==> config.mk <==
export PLATFORM = ihp-sg13g2
export DESIGN_NAME = window_scan_ctrl
export DESIGN_NICKNAME = d
export VERILOG_FILES = /design/src/rtl/window_scan_ctrl.sv
export SDC_FILE = /design/constraint.sdc
export NUM_CORES = 1
export LEC_CHECK = 0
export ABC_AREA = 1
export BUFFER_PORTS_ARGS = -buffer_cell sg13g2_buf_4
export CAP_MARGIN = 20
export CORE_MARGIN = 20
export CORE_UTILIZATION = 50
export CTS_CLUSTER_DIAMETER = 30
export DETAILED_ROUTE_END_ITERATION = 16
export PLACE_DENSITY = 0.87
export RECOVER_POWER = 25
export SYNTH_ARGS = -nofsm -noshare
export SYNTH_HDL_FRONTEND = slang
export SYNTH_SLANG_ARGS = --single-unit
==> constraint.sdc <==
create_clock -name clk -period 1.3 [get_ports clk]
set_input_delay 0.26 -clock clk [delete_from_list [all_inputs] [get_ports clk]]
set_output_delay 0.26 -clock clk [all_outputs]
set_load 0.01 [all_outputs]
==> src/rtl/window_scan_ctrl.sv <==
// rtl/window_scan_ctrl.sv - raster 3x3 window scan controller: window read, filter handshake, centre write
module window_scan_ctrl #(
    parameter int IMG_W = 256,
    parameter int IMG_H = 256
) (
    input  logic        clk,
    input  logic        rst,
    input  logic        start,
    output logic        busy,
    output logic        done,
    output logic        rd,
    output logic [7:0]  addr_row_r,
    output logic [7:0]  addr_col_r,
    input  logic [7:0]  sw_pixel_1,
    input  logic [7:0]  sw_pixel_2,
    input  logic [7:0]  sw_pixel_3,
    input  logic [7:0]  sw_pixel_4,
    input  logic [7:0]  sw_pixel_5,
    input  logic [7:0]  sw_pixel_6,
    input  logic [7:0]  sw_pixel_7,
    input  logic [7:0]  sw_pixel_8,
    input  logic [7:0]  sw_pixel_9,
    output logic        wr,
    output logic [7:0]  addr_row_w,
    output logic [7:0]  addr_col_w,
    output logic [7:0]  cl_pixel,
    output logic [71:0] win_data,
    output logic        win_valid,
    input  logic        win_ready,
    input  logic [7:0]  res_pixel,
    input  logic        res_valid,
    output logic        res_ready
);

    localparam logic [3:0] S_IDLE = 4'd0;
    localparam logic [3:0] S_RD_A = 4'd1;
    localparam logic [3:0] S_RD_D = 4'd2;
    localparam logic [3:0] S_CAP  = 4'd3;
    localparam logic [3:0] S_WIN  = 4'd4;
    localparam logic [3:0] S_RES  = 4'd5;
    localparam logic [3:0] S_WR_A = 4'd6;
    localparam logic [3:0] S_WR_C = 4'd7;
    localparam logic [3:0] S_ADV  = 4'd8;
    localparam logic [3:0] S_DONE = 4'd9;

    localparam logic [7:0] COL_LAST = 8'(IMG_W - 3);
    localparam logic [7:0] ROW_LAST = 8'(IMG_H - 3);

    logic [3:0]  state_q, state_d;
    logic [7:0]  row_q, row_d;
    logic [7:0]  col_q, col_d;
    logic [71:0] win_q, win_d;
    logic [7:0]  cl_q, cl_d;

    always_comb begin
        state_d = state_q;
        row_d   = row_q;
        col_d   = col_q;
        win_d   = win_q;
        cl_d    = cl_q;
        case (state_q)
            S_IDLE: begin
                if (start) begin
                    row_d   = 8'd0;
                    col_d   = 8'd0;
                    state_d = S_RD_A;
                end
            end
            S_RD_A: state_d = S_RD_D;
            S_RD_D: state_d = S_CAP;
            S_CAP: begin
                win_d   = {sw_pixel_9, sw_pixel_8, sw_pixel_7, sw_pixel_6, sw_pixel_5,
                           sw_pixel_4, sw_pixel_3, sw_pixel_2, sw_pixel_1};
                state_d = S_WIN;
            end
            S_WIN: begin
                if (win_ready) state_d = S_RES;
            end
            S_RES: begin
                if (res_valid) begin
                    cl_d    = res_pixel;
                    state_d = S_WR_A;
                end
            end
            S_WR_A: state_d = S_WR_C;
            S_WR_C: state_d = S_ADV;
            S_ADV: begin
                // Last-window test uses the coordinates of the window just written
                if (col_q == COL_LAST) begin
                    col_d = 8'd0;
                    row_d = row_q + 8'd1;
                end else begin
                    col_d = col_q + 8'd1;
                end
                if (row_q == ROW_LAST && col_q == COL_LAST) state_d = S_DONE;
                else                                        state_d = S_RD_A;
            end
            S_DONE:  state_d = S_IDLE;
            default: state_d = S_IDLE;
        endcase
    end

    always_ff @(posedge clk) begin
        if (rst) begin
            state_q <= S_IDLE;
            row_q   <= 8'd0;
            col_q   <= 8'd0;
            win_q   <= 72'd0;
            cl_q    <= 8'd0;
        end else begin
            state_q <= state_d;
            row_q   <= row_d;
            col_q   <= col_d;
            win_q   <= win_d;
            cl_q    <= cl_d;
        end
    end

    always_comb begin
        rd         = (state_q == S_RD_A) || (state_q == S_RD_D);
        wr         = (state_q == S_WR_A) || (state_q == S_WR_C);
        addr_row_r = rd ? row_q : 8'd0;
        addr_col_r = rd ? col_q : 8'd0;
        addr_row_w = wr ? row_q + 8'd1 : 8'd0;
        addr_col_w = wr ? col_q + 8'd1 : 8'd0;
        busy       = (state_q != S_IDLE) && (state_q != S_DONE);
        done       = (state_q == S_DONE);
        win_valid  = (state_q == S_WIN);
        res_ready  = (state_q == S_RES);
        win_data   = win_q;
        cl_pixel   = cl_q;
    end

endmodule

; Word-level counts from Yosys, hierarchy flattened
; Cells that the tools add are included.
[word_totals]
ff_bits = 100
wordCells = 48
input_bits = 85
[classes]
n_reduce_logical = 11
muxes = 14
eq_ne = 16
add_sub_neg = 2
[op_table]
columns = op, n
row1 = $mux W8, 7
row2 = $pmux W4 S9, 1
row3 = $pmux W8 S2, 2
row4 = $add A8 B1 Y8 const B, 2
row5 = $eq A4 B3 Y1 const B, 4
row6 = $eq A8 B8 Y1 const B, 2
row7 = $mux W4, 4
row8 = $eq A4 B2 Y1 const B, 2
row9 = $eq A4 B4 Y1 const B, 2
row10 = $ne A2 B2 Y1 const B, 3
row11 = $reduce_and A3 Y1, 2
row12 = $eq A4 B1 Y1 const B, 1
row13 = $logic_not A4 Y1, 1
row14 = $ne A4 B4 Y1 const B, 1
row15 = $reduce_and A2 Y1, 2
row16 = $reduce_bool A4 Y1, 1
row17 = $logic_and A1 B1 Y1, 2
row18 = $logic_or A1 B1 Y1, 2
row19 = $ne A2 B1 Y1 const B, 1
row20 = $reduce_bool A2 Y1, 1

; Depth between registers and ports, before layout
[logic_depth]
depth_word = 4
mapped_depth = 9
mapped_depth_nobuf = 9

; Worst setup path after synthesis
; Ideal clock, no wire load.
[synth_path]
kind = reg2out
startpoint = register state_q[2]
endpoint = output port addr_row_w[6]
n_path_buf = 2
arrival_time_ps = 818
path_stages_with_launch = 7
t_required_ps = 1040
slack_ps = 222
path_cell_list = dfrbpq_1 buf_16 inv_8 nor3_1 buf_2 inv_1 nor3_1
[synth_via]
elab_chain_cells = 3
elab_cells_between_ends = 4
classes_between = eq/ne (2) / mux (1) / reduce/logical (1)
[synth_lines]
columns = element, line
row1 = "start, declared", 49  ; logic [3:0] state_q, state_d;
row2 = "start signal, assigned", 111  ; state_q <= state_d;
row3 = $eq A4 B3 Y1, 121  ; wr = (state_q == S_WR_A) || (state_q == S_WR_C);
row4 = $logic_or A1 B1 Y1 (*), 121
row5 = net wr, 23  ; output logic wr,
row6 = $mux W8 (*), 124  ; addr_row_w = wr ? row_q + 8'd1 : 8'd0;
row7 = "end, declared", 24  ; output logic [7:0] addr_row_w,
; The timed path passes the listed nets; every way through them passes the cells marked *.

; Worst setup path after layout
[layout_path]
startpoint = register row_q[1]
endpoint = output port addr_row_w[7]
[layout_via]
elab_chain_cells = 2
[layout_lines]
columns = element, line
row1 = "start, declared", 50  ; logic [7:0] row_q, row_d;
row2 = "start signal, assigned", 112  ; row_q <= row_d;
row3 = $add A8 B1 Y8, 124
row4 = $mux W8, 124
; No other way between the ends.

==> results.toml <==
[worst_hold_path]
hold-path-endpoint = "state_q[2]"
min_path_type = "input pin to flop"
hold_depth = 2
worstHoldStart = "rst"

[synthesis]
yosys.cell_types.count = 30
synth_top_cell_by_area = "dfrbpq_1"
synth_simple_gate_area_frac = 0.119
synth-seq-cells = 100
syn_avg_cell_area_um2 = 15.9
synthMuxAreaShare = 0
yosys-top-cells-area = "dfrbpq_1 56%, a21oi_1 10%, o21ai_1 8.5%"
synth_comb_area_leader = "compound AO/OA/AOI/OAI gates"
yosysWarnings = 1
syn_area_um2 = 8820
synth_xor_area_frac = 0.0148
synth-main-ff-cell = "dfrbpq_1"
synth_common_cells = "100 x dfrbpq_1, 100 x inv_1, 99 x a21oi_1"
yosysTopAreaCellShare = 0.556
postSynthCellCount = 553
synth_compound_area_frac = 0.190
ys_seq_area_frac = 0.556

[sta]
timing.hold.ws_ps = 71.6
worst_slew_pin_slew_ps = 222
setup_violations = 35
hold_viol = 0
fin_ws_ps = -241
fin_crit_ps = 1540
period_share = 1.19
rsz0062_at_grt = "yes"
slew_violations = 0
setup_tns_ps = -3820
fmax_mhz = 649
clock_skew_ps = 3.47
drv_fanout = 1
slew_headroom = 0.911

[layout]
fin_area_um2 = 13800
num_antenna_cells = 0
n_fill_cell = 664
area_growth_pct = 56.8
final_cells = 985
drive_above_1_share = 0.305
nets = 1060
seqCellArea_um2 = 4930
multiInputGateArea_um2 = 3040

[drt]
num_vias = 5151
post_drt_wl_per_cell_um = 25.0
wl_um = 24600
drt_first_pass_iters = 5
vias_per_cell = 5.23
metal2_length_um = 13800
drt_iter0_drc = 401
ant_nets = 0
drc = 0
metal4_length_um = 1490
dr_wl_metal3_um = 9340

[cts]
cts.path.max_buffers = 2
clock-root-buffer = "buf_4"
cts_tree = "done"
numClockSinks = 100
cts_buffers = 17
h-tree-depth = 4
clk_latency_ps = 340
path_clk_slew_ps = 40

[placement]
port_buffers = 202
post-place-ws_ps = -9.17
placed_cell_area_um2 = 12500
place_hpwl_um = 18300
place_congestion = 0.596
placed_cells = 881

[global_routing]
grt_pass1_vias = 5153
grt_max_degree = 17
antenna_found_initial = 0
overflow = 0
grt_pass1_wl_um = 36500
grtUsageTotal = 0.108

[worst_setup_path]
path_class = "flop to output port"
cp-end-kind = "output port"
reg2reg_to = "state_q[2]"
critPathArrivalTime_ps = 1280
crit_required_ps = 1040
timing.rr.start = "state_q[1]"
r2r_cells = 13
crit_path_max_fanout = 5
ff2ff_setup_slack_ps = -20
start_kind = "flop"

[power]
p_sw_mw = 1.38
clockPowerShare = 0.243
seq_power_share = 0.617
p_sw_frac = 0.191
combPwrFrac = 0.140
internal-power_mw = 5.85
p_leak_nw = 320
ir_drop_uv = 5870
power_density_nw_per_um2 = 523

[job]
maxCapViolCount = 0

[die]
die_w_um = 173
dieArea_um2 = 29900
tapCellCount = 0
row_count = 34
start_util = 0.518
coreArea_um2 = 17000
dieHeight_um = 173
pin_count = 203

[run_status]
outcome = "finished, violations left"
violations = "fanout limit, setup timing"
## what timing repair did
item	in CTS	in global routing
setup endpoints to repair	46	100
setup buffers	64	26
hold buffers	0	0
resized for setup	65	47
pin swaps	12	25
## how the worst max path moves through the flow
stage / end / start / depth (start not counted) / slack [ps]
2_1_floorplan: addr_row_w[6] / state_q[2] / 6 / 220
3_3_place_gp: win_data[6] / state_q[0] / 8 / 90
3_5_place_dp: win_data[39] / state_q[0] / 8 / -9
4_1_cts: addr_row_w[5] / state_q[1] / 6 / -90
5_1_grt: addr_row_w[7] / row_q[1] / 6 / -310
6_report: addr_row_w[7] / row_q[1] / 6 / -240
## critical path, cell delays in order (launching register included)
cell and delay, ps:
dfrbpq_2 200, nand2_2 60, nor2_2 120, nand3_1 230, nand2_2 90, and3_1 140
buf_4 100
## registers in the layout, summed over array words and instances, names as in the netlist
name / count
state_q: 4
col_q: 8
cl_pixel: 8
row_q: 8
win_data: 72
## kinds of logic after synthesis
kind of cell,after synthesis
simple gates,120
other cells,1
compound gates,184
flops,100
xor+xnor,9
buf+inv,139
## layout by cell type (no fill, tap or decap), types with 9 or more instances in the layout
cell type | Yosys | routed
buf_2 | 5 | 25
dfrbpq_2 | 0 | 15
tiehi | 1 | 100
nor2_1 | 30 | 14
xnor2_1 | 9 | 9
nor2_2 | 3 | 19
buf_4 | 16 | 152
dlygate4sd2_1 | 0 | 14
nor2b_2 | 0 | 9
nand2_1 | 36 | 26
dfrbpq_1 | 100 | 85
a21oi_1 | 99 | 97
inv_1 | 100 | 105
buf_1 | 9 | 126
buf_8 | 3 | 38
o21ai_1 | 83 | 83
nand2_2 | 4 | 14
## layout make-up
type / instances / share of cell area
Clock buffer: 17 / 0.0283
Clock inverter: 12 / 0.00472
Inverter: 105 / 0.0450
Multi-Input combinational cell: 313 / 0.220
Sequential cell: 100 / 0.356
Tie cell: 100 / 0.0525
Timing Repair Buffer: 338 / 0.293
## metrics by stage
stage,utilization,power [mW]
final,0.812,7.24
after floorplan,-,4.88
after global placement,0.734,5.31
after global routing,0.812,7.49
after CTS,0.805,7.24
after detailed placement,0.734,5.35
## routing by layer
| layer | share of wire | GRT usage | vias up |
|---|---|---|---|
| Metal5 | 0 | 0 | - |
| Metal1 | - | - | 2612 |
| Metal2 | 0.56 | 0.301 | 2330 |
| Metal3 | 0.38 | 0.144 | 209 |
| Metal4 | 0.060 | 0.00616 | 0 |
## power by group through the flow
| stage | clock [mW] | combinational (mW) | sequential, mW |
|---|---|---|---|
| after floorplan | 0 | 0.357 | 4.52 |
| after global routing | 1.91 | 1.10 | 4.47 |
| after CTS | 1.79 | 0.981 | 4.47 |
| after detailed placement | 0 | 0.838 | 4.51 |
| after global placement | 0 | 0.812 | 4.50 |
| final | 1.76 | 1.01 | 4.46 |
Power figures use the tool's default switching activity.
